==> config.mk <==
export PLATFORM = asap7
export DESIGN_NAME = gpio_shk_mc
export DESIGN_NICKNAME = d
export VERILOG_FILES = /design/src/rtl/gpio_shk_mc.sv
export SDC_FILE = /design/constraint.sdc
export NUM_CORES = 1
export LEC_CHECK = 0
export ABC_AREA = 1
export BUFFER_PORTS_ARGS = -buffer_cell BUFx2_ASAP7_75t_R
export CORE_UTILIZATION = 24
export CORNER = TC
export DETAILED_ROUTE_END_ITERATION = 16
export PLACE_DENSITY = 0.51
export SYNTH_ARGS = -nofsm -noshare
export SYNTH_HDL_FRONTEND = slang
export SYNTH_SLANG_ARGS = --single-unit
==> constraint.sdc <==
# times in ps, capacitances in fF
create_clock -name s_sys_base_clock -period 330 [get_ports s_sys_base_clock]
set_input_delay 16.5 -clock s_sys_base_clock [delete_from_list [all_inputs] [get_ports s_sys_base_clock]]
set_output_delay 16.5 -clock s_sys_base_clock [all_outputs]
set_load 0.5 [all_outputs]
==> src/rtl/gpio_shk_mc.sv <==
// GPIO-word to multi-channel valid/ready handshake bridge.
// Optional timeout watchdog: define GPIO_SHK_TIMEOUT_EN.
module gpio_shk_mc #(
  parameter int WD_GPIO = 64,
  parameter int WD_SYNC = 16,
  parameter int WD_DLAY = 15,
  parameter int WD_CSEL = 2,
  parameter int WD_TOUT = 16,
  localparam int NUM_CHAN = 2**WD_CSEL
) (
  input  logic                        s_sys_base_clock,
  input  logic                        s_sys_base_reset,
  input  logic [WD_GPIO-1:0]          s_gpio_shk_tri_o,
  output logic [WD_GPIO-1:0]          s_gpio_shk_tri_i,
  output logic [NUM_CHAN-1:0]         m_shk_ctrl_wvalid,
  output logic [WD_SYNC-1:0]          m_shk_ctrl_smosi,
  output logic [WD_DLAY-1:0]          m_shk_ctrl_dmosi,
  input  logic [NUM_CHAN-1:0]         m_shk_ctrl_wready,
  input  logic [NUM_CHAN*WD_SYNC-1:0] m_shk_ctrl_smiso,
  input  logic [NUM_CHAN*WD_DLAY-1:0] m_shk_ctrl_dmiso
);

  localparam int DB = WD_SYNC + 1;
  localparam int CB = WD_SYNC + WD_DLAY + 1;
  localparam int CW = CB + WD_CSEL;

  typedef enum logic {
    IDLE,
    VALID
  } state_t;

  state_t               state_q, state_d;
  logic [CW-1:0]        cmd_q;
  logic                 req_q, req_d;
  logic                 ack_q, ack_d;
  logic [WD_CSEL-1:0]   chan_q, chan_d;
  logic [WD_SYNC-1:0]   smosi_q, smosi_d;
  logic [WD_DLAY-1:0]   dmosi_q, dmosi_d;
  logic [WD_SYNC-1:0]   smiso_q, smiso_d;
  logic [WD_DLAY-1:0]   dmiso_q, dmiso_d;
  logic                 start;
  logic                 xfer;
  logic                 tout_hit;
  logic [WD_SYNC-1:0]   sel_smiso;
  logic [WD_DLAY-1:0]   sel_dmiso;
  logic                 unused_cmd;

  assign unused_cmd = ^s_gpio_shk_tri_o[WD_GPIO-1:CW];

  assign xfer = (state_q == VALID) & m_shk_ctrl_wready[chan_q];
  assign sel_smiso = m_shk_ctrl_smiso[chan_q*WD_SYNC +: WD_SYNC];
  assign sel_dmiso = m_shk_ctrl_dmiso[chan_q*WD_DLAY +: WD_DLAY];

`ifdef GPIO_SHK_TIMEOUT_EN
  logic [WD_TOUT-1:0] cnt_q, cnt_d;
  logic               tflag_q, tflag_d;

  // Fires on the VALID edge whose increment would reach all-ones.
  assign tout_hit = (state_q == VALID) & (&(cnt_q + 1'b1));

  always_comb begin
    cnt_d   = cnt_q;
    tflag_d = tflag_q;
    if (start) begin
      cnt_d   = '0;
      tflag_d = 1'b0;
    end else if (state_q == VALID) begin
      cnt_d = cnt_q + 1'b1;
      if (tout_hit && !xfer) begin
        tflag_d = 1'b1;
      end
    end
  end

  always_ff @(posedge s_sys_base_clock) begin
    if (s_sys_base_reset) begin
      cnt_q   <= '0;
      tflag_q <= 1'b0;
    end else begin
      cnt_q   <= cnt_d;
      tflag_q <= tflag_d;
    end
  end
`else
  localparam int unused_wd_tout = WD_TOUT;
  assign tout_hit = 1'b0;
`endif

  always_comb begin
    state_d = state_q;
    req_d   = req_q;
    ack_d   = ack_q;
    chan_d  = chan_q;
    smosi_d = smosi_q;
    dmosi_d = dmosi_q;
    smiso_d = smiso_q;
    dmiso_d = dmiso_q;
    start   = 1'b0;
    unique case (state_q)
      IDLE: begin
        if (cmd_q[0] != req_q) begin
          state_d = VALID;
          req_d   = cmd_q[0];
          smosi_d = cmd_q[1 +: WD_SYNC];
          dmosi_d = cmd_q[DB +: WD_DLAY];
          chan_d  = cmd_q[CB +: WD_CSEL];
          start   = 1'b1;
        end
      end
      VALID: begin
        // A transfer on the timeout edge wins.
        if (xfer) begin
          state_d = IDLE;
          ack_d   = req_q;
          smiso_d = sel_smiso;
          dmiso_d = sel_dmiso;
        end else if (tout_hit) begin
          state_d = IDLE;
          ack_d   = req_q;
          smiso_d = '0;
          dmiso_d = '0;
        end
      end
      default: state_d = IDLE;
    endcase
  end

  always_ff @(posedge s_sys_base_clock) begin
    if (s_sys_base_reset) begin
      state_q <= IDLE;
      cmd_q   <= '0;
      req_q   <= 1'b0;
      ack_q   <= 1'b0;
      chan_q  <= '0;
      smosi_q <= '0;
      dmosi_q <= '0;
      smiso_q <= '0;
      dmiso_q <= '0;
    end else begin
      state_q <= state_d;
      cmd_q   <= s_gpio_shk_tri_o[CW-1:0];
      req_q   <= req_d;
      ack_q   <= ack_d;
      chan_q  <= chan_d;
      smosi_q <= smosi_d;
      dmosi_q <= dmosi_d;
      smiso_q <= smiso_d;
      dmiso_q <= dmiso_d;
    end
  end

  always_comb begin
    for (int c = 0; c < NUM_CHAN; c++) begin
      m_shk_ctrl_wvalid[c] = (state_q == VALID) &&
                             (chan_q == WD_CSEL'(c));
    end
  end

  assign m_shk_ctrl_smosi = smosi_q;
  assign m_shk_ctrl_dmosi = dmosi_q;

  always_comb begin
    s_gpio_shk_tri_i                = '0;
    s_gpio_shk_tri_i[0]             = ack_q;
    s_gpio_shk_tri_i[1 +: WD_SYNC]  = smiso_q;
    s_gpio_shk_tri_i[DB +: WD_DLAY] = dmiso_q;
    s_gpio_shk_tri_i[CB]            = (state_q == VALID);
`ifdef GPIO_SHK_TIMEOUT_EN
    s_gpio_shk_tri_i[CB+1]          = tflag_q;
`endif
  end

endmodule

# Word-level counts from Yosys, hierarchy flattened
# Cells that the tools add are included.
# Widths: inputs -> output; s select.
# totals
register_bits	101
input_bits	194
output_inout_bits	99
wordCells	34
# classes
mul	1
n_lt_le_gt_ge	1
n_eq_ne	4
shift	2
n_mux	8
n_bitwise	2
n_reduce_logical	7
# op_table
operator	n
$shiftx 64x7->16	1
$shiftx 60x7->15	1
$mux 16	1
$mux 15	1
$mul 2x4->6 const B	1
$eq 2x2->1 const B	2
$logic_and 1x1->1	4
$mux 1	4
$reduce_and 2->1	2
$lt 2x3->1 const B	1
$bmux 1 s2	1
$eq 2x1->1 const B	1
$logic_not 2->1	1
$pmux 1 s2	1
$and 1x1->1	1
$ne 1x1->1	1
$not 1->1	1

# Logic depth before layout (Yosys ltp)
# Gate-level depths: netlist of run 1.
# depth
word_depth	5
mapped_depth	8
ltp_nobuf	6

# Least setup slack after synthesis of run 1
# No wires, ideal clock.
# synth_timing
path_type	reg-to-reg
from	reg chan_q[0]
to	reg smiso_q[10]
setup_time_ps	20.4
arrival_ps	222.5
required_time_ps	309.6
setup_slack_ps	87.1
path_stages_with_launch	9
n_path_buf	2
period_less_slack_ps	242.9
cell_sequence	DFFHQNx1 INVx2 BUFx2 BUFx2 AND2x2 OAI21x1 NAND2x1 OAI21x1 NOR2x2
# synth_via
elab_chain_len	4
elab_cells_between_ends	6
cone_classes	shift: 1; mux: 3; bitwise: 1; reduce/logical: 1
# synth_lines
element	line_no	text
from (decl)	36	logic [WD_CSEL-1:0] chan_q, chan_d;
from (signal assigned)	144	chan_q <= chan_d;
parallel branches: the longest is 4 deep, another holds $shiftx 64x7->16	--	
to (signal assigned)	147	smiso_q <= smiso_d;
to (decl)	39	logic [WD_SYNC-1:0] smiso_q, smiso_d;
# Several ways; the timed one is not identified. The select of a mux whose other input is x is not followed.
# A chain may end at the register's enable or synchronous reset.

# Worst setup path in the final report of run 1
# layout_timing
from	reg chan_q[0]
to	out m_shk_ctrl_wvalid[1]
# layout_via
elab_chain_len	2
# layout_lines
element	line_no	text
$eq 2x1->1	155	(chan_q == WD_CSEL'(c));
$logic_and 1x1->1	154	m_shk_ctrl_wvalid[c] = (state_q == VALID) &&
to (decl)	15	output logic [NUM_CHAN-1:0] m_shk_ctrl_wvalid,
# No other way between the ends.

==> Implementation_results.wiki, run 1 <==
{| class="wikitable"
! Metric !! Value
|-
| Run status || complete, no violations
|-
| Area of the die || around 430 um2
|-
| Layout Area Growth over Synthesis || 31.3%
|-
| Number of placed cells counting well taps || 1011
|-
| Number of non-filler instances in the completed layout || 1130
|-
| WP buf/inv || 3
|-
| Cell depth of the worst flop-to-flop path || 7
|-
| First drt pass iteration count || 3
|-
| Detailed-route vias per instance || 5.54
|-
| Number of distinct library cells after synthesis || 22
|-
| Die Ht || 20.8 um
|-
| Worst hold margin || 3.71 ps
|-
| Core region area || 349 um2
|-
| Number of diodes || 0
|-
| Number of DRC violations after detailed routing || 0
|-
| Clock edge transition at the registers on the reported setup and hold paths || 33 ps
|-
| Worst-path cell with the longest stage delay || DFFHQNx2_ASAP7_75t_R
|-
| Highest achievable clock rate || 3270 MHz
|-
| Clock Path Buffers || 2
|-
| Share of cells above drive strength 1 || 62.6%
|-
| Relative slew slack || 54.7%
|-
| Number of failing setup endpoints in the final timing report || 0
|-
| Per-instance average area after synthesis || between 0.1 and 0.15 um2
|-
| Width of the die || 20.8 um
|-
| Final routed wirelength across all metal layers || 2.02 mm
|-
| Vias || roughly 6300
|-
| Kind of end point of the critical path || output port
|-
| Global routing usage on M4 || 4.24%
|-
| H-tree lvl count || 3
|-
| Wire length of the first global-routing pass || 3.19 mm
|-
| Post-synthesis adder-cell area fraction || 0%
|-
| Type of the worst setup path || reg2out
|-
| Number of clock buffers inserted by TritonCTS || 9
|-
| Largest stage delay, worst path || ~72 ps
|-
| Total Power || 1.07 mW
|-
| Most common cell in the synthesized netlist || AND2x2_ASAP7_75t_R
|-
| Library cell occupying the most area in the post-synthesis netlist || DFFHQNx1_ASAP7_75t_R
|-
| Violation count after the first detailed-route iteration || 45
|-
| Launch point of the worst hold path || m_shk_ctrl_dmiso[0]
|-
| Nature of the critical path startpoint || register
|-
| TritonCTS clock tree || done
|-
| Xor/xnor cell area share of the yosys netlist || 0.190%
|-
| Compound-Gate Fraction of Synth Area || 22.1%
|-
| List of cells traversed by the critical path || INVx3, BUFx6f, AND3x1, BUFx2
|-
| Worst clock skew || 5.05 ps
|-
| Crit path max fanout || between 50 and 60
|-
| Simple logic cell fraction of the synthesized area || 31.5%
|-
| Dominant combinational cell family by area after synthesis || simple AND/OR/NAND/NOR gates
|-
| Sum of overflow across all layers after global routing || 0
|-
| Synth top area cells || DFFHQNx1_ASAP7_75t_R, AND2x2_ASAP7_75t_R, OAI21x1_ASAP7_75t_R, BUFx2_ASAP7_75t_R, AND2x4_ASAP7_75t_R
|-
| Final number of hold-violating endpoints || 0
|-
| Family with the most delay on the worst path || buffers and inverters
|-
| Max-slew violation count || 0
|-
| Sequential area share after synthesis || around a third
|-
| Summed negative setup slack over all endpoints || 0 ps
|-
| Final GP Congestion || 0.532
|-
| Final critical-path required period || 306 ps
|-
| Yosys warns || 1
|-
| Core Rows || 69
|-
| Fraction of registers with async set/reset || 0%
|-
| Data arrival time of the worst path || 290 ps
|-
| Reg-to-Reg End || smiso_q[3]$_SDFFE_PP0P_
|-
| Final Cycle Share || just over 90%
|-
| Tightest Pin Transition || between 100 and 150 ps
|-
| Mapped Area || 84.5 um2
|-
| Root cell of the clock tree || BUFx4_ASAP7_75t_R
|-
| Total of flip-flops plus latches after synthesis || 101
|-
| Endpoint of the worst hold path || dmiso_q[0]$_SDFFE_PP0P_
|-
| Core Util, Final || 31.8%
|-
| Worst vdd ir || between 2 and 2.5 mV
|-
| GRT Max-Usage Layer || M2
|-
| WL per Instance || 1.79 um
|-
| Pwr dens || 9650 nW/um2
|-
| Remaining number of nets flagged by the antenna check after routing || 0
|-
| Pin count of the biggest net entering global routing || between 60 and 70
|-
| Beginning of the worst register-to-register path || chan_q[0]$_SDFFE_PP0P_
|-
| Sum of routed wire segments on M2 || roughly 800 um
|-
| HPWL after DPL || 1.51 mm
|-
| M3 wire length || 786 um
|-
| Global-route track usage on M2 || approximately an eighth
|-
| Cell count after synthesis || 679
|-
| Net total in the final layout || ~1200
|-
| Routed length on M4 || 285 um
|-
| Proportion of netlist area held by the largest area contributor || 34.8%
|-
| Count of clock tree sinks || 101
|-
| Vias in the first global route || about 6400
|-
| Count of boundary I/O pins || 293
|-
| Number of buffers added on ports || 231
|-
| Worst-Skew Late Latency || 68 ps
|-
| Cells on Worst Hold Path || 6
|-
| Standby leakage power || 99.6 nW
|-
| Path class of the lowest-slack min-delay path || in2reg
|-
| Worst endpoint required time || approximately 310 ps
|-
| Synth Flop Type || DFFHQNx1_ASAP7_75t_R
|-
| M3 layer usage reported by global route || 9.53%
|-
| Count of max-cap constraint violations || 0
|-
| Unrepaired setup endpoints after global routing || false
|-
| Total GRT Usage || 5.80%
|-
| Flop2flop setup slack || 53 ps
|-
| Leading cell types by count after synthesis || AND2x2_ASAP7_75t_R, DFFHQNx1_ASAP7_75t_R, OAI21x1_ASAP7_75t_R
|-
| Initial Utilization || 24.2%
|}
timing repair:
item,in CTS,in global routing
hold endpoints to repair,35,0
setup buffers,0,0
setup endpoints to repair,0,1
resized for setup,0,1
hold buffers,103,0
flip-flops by register name (all words and copies together) (netlist names):
register,flops
ack_q,1
chan_q,2
cmd_q,34
dmiso_q,15
m_shk_ctrl_dmosi,15
m_shk_ctrl_smosi,16
req_q,1
smiso_q,16
state_q,1
layout by cell type, fill, tap and decap left out:
cell type | Yosys | routed
INVx3_ASAP7_75t_R | 0 | 4
AND3x1_ASAP7_75t_R | 4 | 4
BUFx6f_ASAP7_75t_R | 9 | 3
BUFx2_ASAP7_75t_R | 62 | 335
OA21x2_ASAP7_75t_R | 33 | 33
BUFx10_ASAP7_75t_R | 0 | 2
AND2x4_ASAP7_75t_R | 28 | 28
NOR2x1_ASAP7_75t_R | 6 | 6
INVx2_ASAP7_75t_R | 2 | 1
OA211x2_ASAP7_75t_R | 1 | 1
BUFx4_ASAP7_75t_R | 1 | 9
INVx5_ASAP7_75t_R | 0 | 1
NOR2x2_ASAP7_75t_R | 28 | 28
TIELOx1_ASAP7_75t_R | 1 | 31
AND3x4_ASAP7_75t_R | 1 | 1
DFFHQNx2_ASAP7_75t_R | 0 | 2
OAI21x1_ASAP7_75t_R | 95 | 95
DFFHQNx1_ASAP7_75t_R | 101 | 99
XNOR2x2_ASAP7_75t_R | 1 | 1
BUFx3_ASAP7_75t_R | 5 | 6
AND2x2_ASAP7_75t_R | 162 | 162
CKINVDCx5p33_ASAP7_75t_R | 0 | 1
NAND2x1_ASAP7_75t_R | 37 | 37
INVx1_ASAP7_75t_R | 65 | 64
BUFx4f_ASAP7_75t_R | 0 | 2
INVx8_ASAP7_75t_R | 1 | 1
AOI21x1_ASAP7_75t_R | 35 | 35
worst register-to-register path, delay by kind of cell, from the launching register on:
kind | cells | stage delay (ps)
AOI/OAI and AO/OA | 3 | 84
buffers and inverters | 2 | 79
DFF | 1 | 72
and+or+nand+nor | 2 | 32
layout make-up:
cell class	instances	area (um2)
Fill cell	1787	238
Multi-Input combinational cell	431	45.5
Sequential cell	101	29.5
Timing Repair Buffer	345	25.7
Tap cell	138	4.02
Inverter	68	3.15
Tie cell	31	1.36
Clock buffer	12	1.22
Clock inverter	4	0.569
per-layer routing:
metal,part of all wire [%],vias to the layer above
M1,-,2648
M2,40,3101
M3,39,366
M4,14,146
M5,7.3,0
M6,0,0
M7,0,-
kinds of logic after synthesis:
logic type	Yosys count
and+or+nand+nor	266
AOI/OAI and AO/OA	164
buffers and inverters	146
DFF	101
xor gates and xnor gates	1
other	1
worst max path at each step:
stage	startpoint	endpoint	slack (ps)	cells after the start
final	chan_q[0]$_SDFFE_PP0P_	m_shk_ctrl_wvalid[1]	24	4
after global placement	chan_q[0]$_SDFFE_PP0P_	smiso_q[1]$_SDFFE_PP0P_	57	7
after global routing	chan_q[0]$_SDFFE_PP0P_	m_shk_ctrl_wvalid[1]	5	4
after detailed placement	chan_q[0]$_SDFFE_PP0P_	smiso_q[3]$_SDFFE_PP0P_	55	7
after floorplan	chan_q[0]$_SDFFE_PP0P_	smiso_q[10]$_SDFFE_PP0P_	87	8
after CTS	chan_q[0]$_SDFFE_PP0P_	m_shk_ctrl_wvalid[1]	25	4
report_power, final:
group | switching, mW | leakage, nW | internal [mW]
Sequential | 0.0202 | 22.8 | 0.419
Clock | 0.129 | 1.84 | 0.0702
Combinational | 0.208 | 74.9 | 0.224
Total | 0.357 | 99.6 | 0.713
stage by stage:
stage | setup slack, ps | instance area (um2)
after floorplan | 87.1 | 85.9
after global placement | 57.5 | 102
after detailed placement | 55.2 | 102
after CTS | 25.4 | 111
after global routing | 4.54 | 111
final | 23.8 | 111
(Power assumes the default switching activity.)
==> run 2: changes to the inputs <==
Settings changed: ABC_AREA 1 to unset, CORE_UTILIZATION 24 to 49, PLACE_DENSITY 0.51 to 0.87.
==> Implementation_results.wiki, run 2 <==
{| class="wikitable"
! Metric !! Value
|-
| Run status || complete, no violations (unchanged)
|-
| Final number of hold-violating endpoints || 0 (unchanged)
|-
| Final routed wirelength across all metal layers || 1.96 mm (was 2.02 mm)
|-
| Nature of the critical path startpoint || register (unchanged)
|-
| Type of the worst setup path || reg2out (unchanged)
|-
| Leading cell types by count after synthesis || INVx1_ASAP7_75t_R, OA211x2_ASAP7_75t_R, DFFHQNx1_ASAP7_75t_R (was AND2x2_ASAP7_75t_R, DFFHQNx1_ASAP7_75t_R, OAI21x1_ASAP7_75t_R)
|-
| Top reg by flops || cmd_q (unchanged)
|-
| Final Cycle Share || 88.4% (was 92.8%)
|-
| Core Rows || 46 (was 69)
|-
| Root cell of the clock tree || BUFx4_ASAP7_75t_R (unchanged)
|-
| Final GP Congestion || 0.554 (was 0.532)
|-
| Place WS || 46.9 ps (was 55.2 ps)
|-
| Power spent charging and discharging nets || 326 uW (was 357 uW)
|-
| Number of diodes || 0 (unchanged)
|-
| Switch share || 30.5% (was 33.4%)
|-
| Sum of overflow across all layers after global routing || 0 (unchanged)
|-
| Total GRT Usage || 10.8% (was 5.80%)
|-
| Number of non-filler instances in the completed layout || 1087 (was 1130)
|-
| Core region area || 157 um2 (was 349 um2)
|-
| Cts repair resizes || 0 (unchanged)
|-
| Placement Cell Area || 94.1 um2 (was 102 um2)
|-
| Clock Path Buffers || 2 (unchanged)
|-
| Most common cell after layout, fill and taps aside || BUFx2_ASAP7_75t_R (unchanged)
|-
| Number of DRC violations after detailed routing || 0 (unchanged)
|-
| Worst endpoint required time || 314 ps (about the same)
|-
| Standby leakage power || 88.6 nW (was 99.6 nW)
|-
| H-tree lvl count || 3 (unchanged)
|-
| Area of all placed cells without fillers || 104 um2 (was 111 um2)
|-
| Number of distinct library cells after synthesis || 18 (was 22)
|-
| Endpoint of the worst hold path || cmd_q[6]$_SDFF_PP0_ (was dmiso_q[0]$_SDFFE_PP0P_)
|-
| Combinational share of power || 37.3% (was 40.3%)
|-
| Vias in the first global route || 6635 (was 6371)
|-
| Number of fill cells in the layout || 841 (was 1787)
|-
| Number of clock buffers inserted by TritonCTS || 9 (unchanged)
|-
| Per-instance average area after synthesis || 0.114 um2 (was 0.125 um2)
|-
| Max-slew violation count || 0 (unchanged)
|-
| Relative slew slack || 48.4% (was 54.7%)
|-
| Final critical-path required period || 292 ps (was 306 ps)
|-
| Initial Utilization || 50.1% (was 24.2%)
|-
| HPWL after DPL || 1.36 mm (was 1.51 mm)
|-
| First drt pass iteration count || 4 (was 3)
|-
| Internal power || 743 uW (was 713 uW)
|-
| Mapped Area || 78.6 um2 (was 84.5 um2)
|-
| Worst hold margin || 13.0 ps (was 3.71 ps)
|-
| Worst vdd ir || 3.99 mV (was 2.35 mV)
|-
| Proportion of netlist area held by the largest area contributor || 37.4% (was 34.8%)
|-
| Kind of end point of the critical path || output port (unchanged)
|-
| Flop2flop setup slack || 41 ps (was 53 ps)
|-
| Reg-to-Reg End || smiso_q[13]$_SDFFE_PP0P_ (was smiso_q[3]$_SDFFE_PP0P_)
|-
| Cell count after synthesis || 691 (was 679)
|-
| Die Ht || 14.7 um (was 20.8 um)
|-
| Yosys warns || 1 (unchanged)
|-
| Fraction of registers with async set/reset || 0% (unchanged)
|-
| Layout Area Growth over Synthesis || 32.0% (was 31.3%)
|-
| Worst clock skew || 4.81 ps (was 5.05 ps)
|-
| Setup ws final || 38.3 ps (was 23.8 ps)
|-
| Synth top area cells || DFFHQNx1_ASAP7_75t_R, OA211x2_ASAP7_75t_R, INVx1_ASAP7_75t_R, NAND2x1_ASAP7_75t_R, BUFx2_ASAP7_75t_R (was DFFHQNx1_ASAP7_75t_R, AND2x2_ASAP7_75t_R, OAI21x1_ASAP7_75t_R, BUFx2_ASAP7_75t_R, AND2x4_ASAP7_75t_R)
|-
| Count of clock tree sinks || 101 (unchanged)
|-
| Core Util, Final || 66.1% (was 31.8%)
|-
| Data arrival time of the worst path || 275 ps (was 290 ps)
|-
| Count of max-cap constraint violations || 0 (unchanged)
|-
| Crit path max fanout || 13 (was 57)
|-
| Pin count of the biggest net entering global routing || 102 (was 63)
|-
| Sequential share of power || 40.9% (was 41.0%)
|-
| Pwr dens || 10300 nW/um2 (was 9650 nW/um2)
|-
| Most common cell in the synthesized netlist || INVx1_ASAP7_75t_R (was AND2x2_ASAP7_75t_R)
|-
| Net total in the final layout || 1184 (was 1181)
|-
| Wire length of the first global-routing pass || 3.01 mm (was 3.19 mm)
|-
| Synth Flop Type || DFFHQNx1_ASAP7_75t_R (unchanged)
|-
| Count of boundary I/O pins || 293 (unchanged)
|-
| Launch point of the worst hold path || s_gpio_shk_tri_o[6] (was m_shk_ctrl_dmiso[0])
|-
| Sequential area share after synthesis || 37.4% (was 34.8%)
|-
| Summed negative setup slack over all endpoints || 0 ps (unchanged)
|-
| Tightest Pin Transition || 165 ps (was 145 ps)
|-
| Width of the die || 14.7 um (was 20.8 um)
|-
| Vias || 6993 (was 6261)
|-
| Beginning of the worst register-to-register path || chan_q[1]$_SDFFE_PP0P_ (was chan_q[0]$_SDFFE_PP0P_)
|-
| Remaining number of nets flagged by the antenna check after routing || 0 (unchanged)
|-
| Area of the die || 215 um2 (was 431 um2)
|-
| Clk network pwr share || 21.7% (was 18.6%)
|-
| Clock edge transition at the registers on the reported setup and hold paths || 32 ps (was 33 ps)
|-
| Violation count after the first detailed-route iteration || 283 (was 45)
|-
| Library cell occupying the most area in the post-synthesis netlist || DFFHQNx1_ASAP7_75t_R (unchanged)
|-
| Commonest cells after routing, fill and taps aside || BUFx2_ASAP7_75t_R, INVx1_ASAP7_75t_R, OA211x2_ASAP7_75t_R, DFFHQNx1_ASAP7_75t_R, NAND2x1_ASAP7_75t_R (was BUFx2_ASAP7_75t_R, AND2x2_ASAP7_75t_R, DFFHQNx1_ASAP7_75t_R, OAI21x1_ASAP7_75t_R, INVx1_ASAP7_75t_R)
|-
| Cell depth of the worst flop-to-flop path || 5 (was 7)
|-
| Number of buffers added on ports || 231 (unchanged)
|-
| Max FFs per register || 34 (unchanged)
|-
| Detailed-route vias per instance || 6.43 (was 5.54)
|-
| Share of cells above drive strength 1 || 54.0% (was 62.6%)
|-
| Total of flip-flops plus latches after synthesis || 101 (unchanged)
|-
| WL per Instance || 1.80 um (was 1.79 um)
|-
| Total Power || 1.07 mW (about the same)
|-
| Hold Buf Count CTS || 102 (was 103)
|-
| Unrepaired setup endpoints after global routing || false (unchanged)
|-
| TritonCTS clock tree || done (unchanged)
|-
| Cells on Worst Hold Path || 5 (was 6)
|-
| Worst-Skew Late Latency || 68 ps (about the same)
|-
| Number of placed cells counting well taps || 969 (was 1011)
|-
| Path class of the lowest-slack min-delay path || in2reg (unchanged)
|-
| Highest achievable clock rate || 3430 MHz (was 3270 MHz)
|-
| Number of failing setup endpoints in the final timing report || 0 (unchanged)
|-
| Post-CTS Setup Inserts || 0 (unchanged)
|}
run 2: cell type report:
| type | count | area [um2] | area share, % |
|---|---|---|---|
| clock buffer | 12 | 1.63 | 1.57 |
| clock inverter | 4 | 0.627 | 0.604 |
| inverter | 164 | 7.20 | 6.94 |
| multi-input combinational | 335 | 35.1 | 33.8 |
| sequential | 101 | 29.5 | 28.4 |
| tap | 92 | 2.68 | 2.59 |
| tie | 31 | 1.36 | 1.31 |
| timing repair buffer | 348 | 25.7 | 24.8 |
run 2: how the worst max path moves through the flow:
stage                                to                   start  depth (start not counted)
2_1_floorplan  smiso_q[10]$_SDFFE_PP0P_  chan_q[0]$_SDFFE_PP0P_                          6
4_1_cts            m_shk_ctrl_wvalid[2]  chan_q[1]$_SDFFE_PP0P_                          3
3_5_place_dp   smiso_q[13]$_SDFFE_PP0P_  chan_q[1]$_SDFFE_PP0P_                          5
3_3_place_gp   smiso_q[11]$_SDFFE_PP0P_  chan_q[1]$_SDFFE_PP0P_                          5
5_1_grt            m_shk_ctrl_wvalid[2]  chan_q[1]$_SDFFE_PP0P_                          3
6_report           m_shk_ctrl_wvalid[2]  chan_q[1]$_SDFFE_PP0P_                          3
run 2: critical path, stage by stage (launching register included):
cell                  delay [ps]
DFFHQNx1_ASAP7_75t_R          89
NOR2x1_ASAP7_75t_R            62
AND2x2_ASAP7_75t_R            38
BUFx2_ASAP7_75t_R             19
run 2: kinds of logic (layout without fill, tap and decap cells):
logic type | count (synthesis) | in the layout | share of synthesized area [%]
buffers and inverters | 254 | 528 | 17.9
AOI/OAI and AO/OA | 197 | 197 | 29.2
and+or+nand+nor | 137 | 137 | 15.2
DFF | 101 | 101 | 37.4
other | 1 | 31 | 0.0556
xor gates and xnor gates | 1 | 1 | 0.204
run 2: metal layers:
metal / GRT usage [%] / up-vias / wire, um
M1: - / 2782 / -
M2: 21.1 / 3476 / 615
M3: 22.8 / 552 / 936
M4: 3.98 / 183 / 236
M5: 4.93 / 0 / 175
M6: 0 / 0 / 0
M7: 0 / - / 0
run 2: power by group through the flow:
stage / registers (mW) / clock network [mW] / logic [mW]
after CTS: 0.438 / 0.235 / 0.397
final: 0.438 / 0.232 / 0.399
after global routing: 0.440 / 0.246 / 0.420
after floorplan: 0.450 / 0 / 0.299
after detailed placement: 0.454 / 0 / 0.376
after global placement: 0.453 / 0 / 0.373
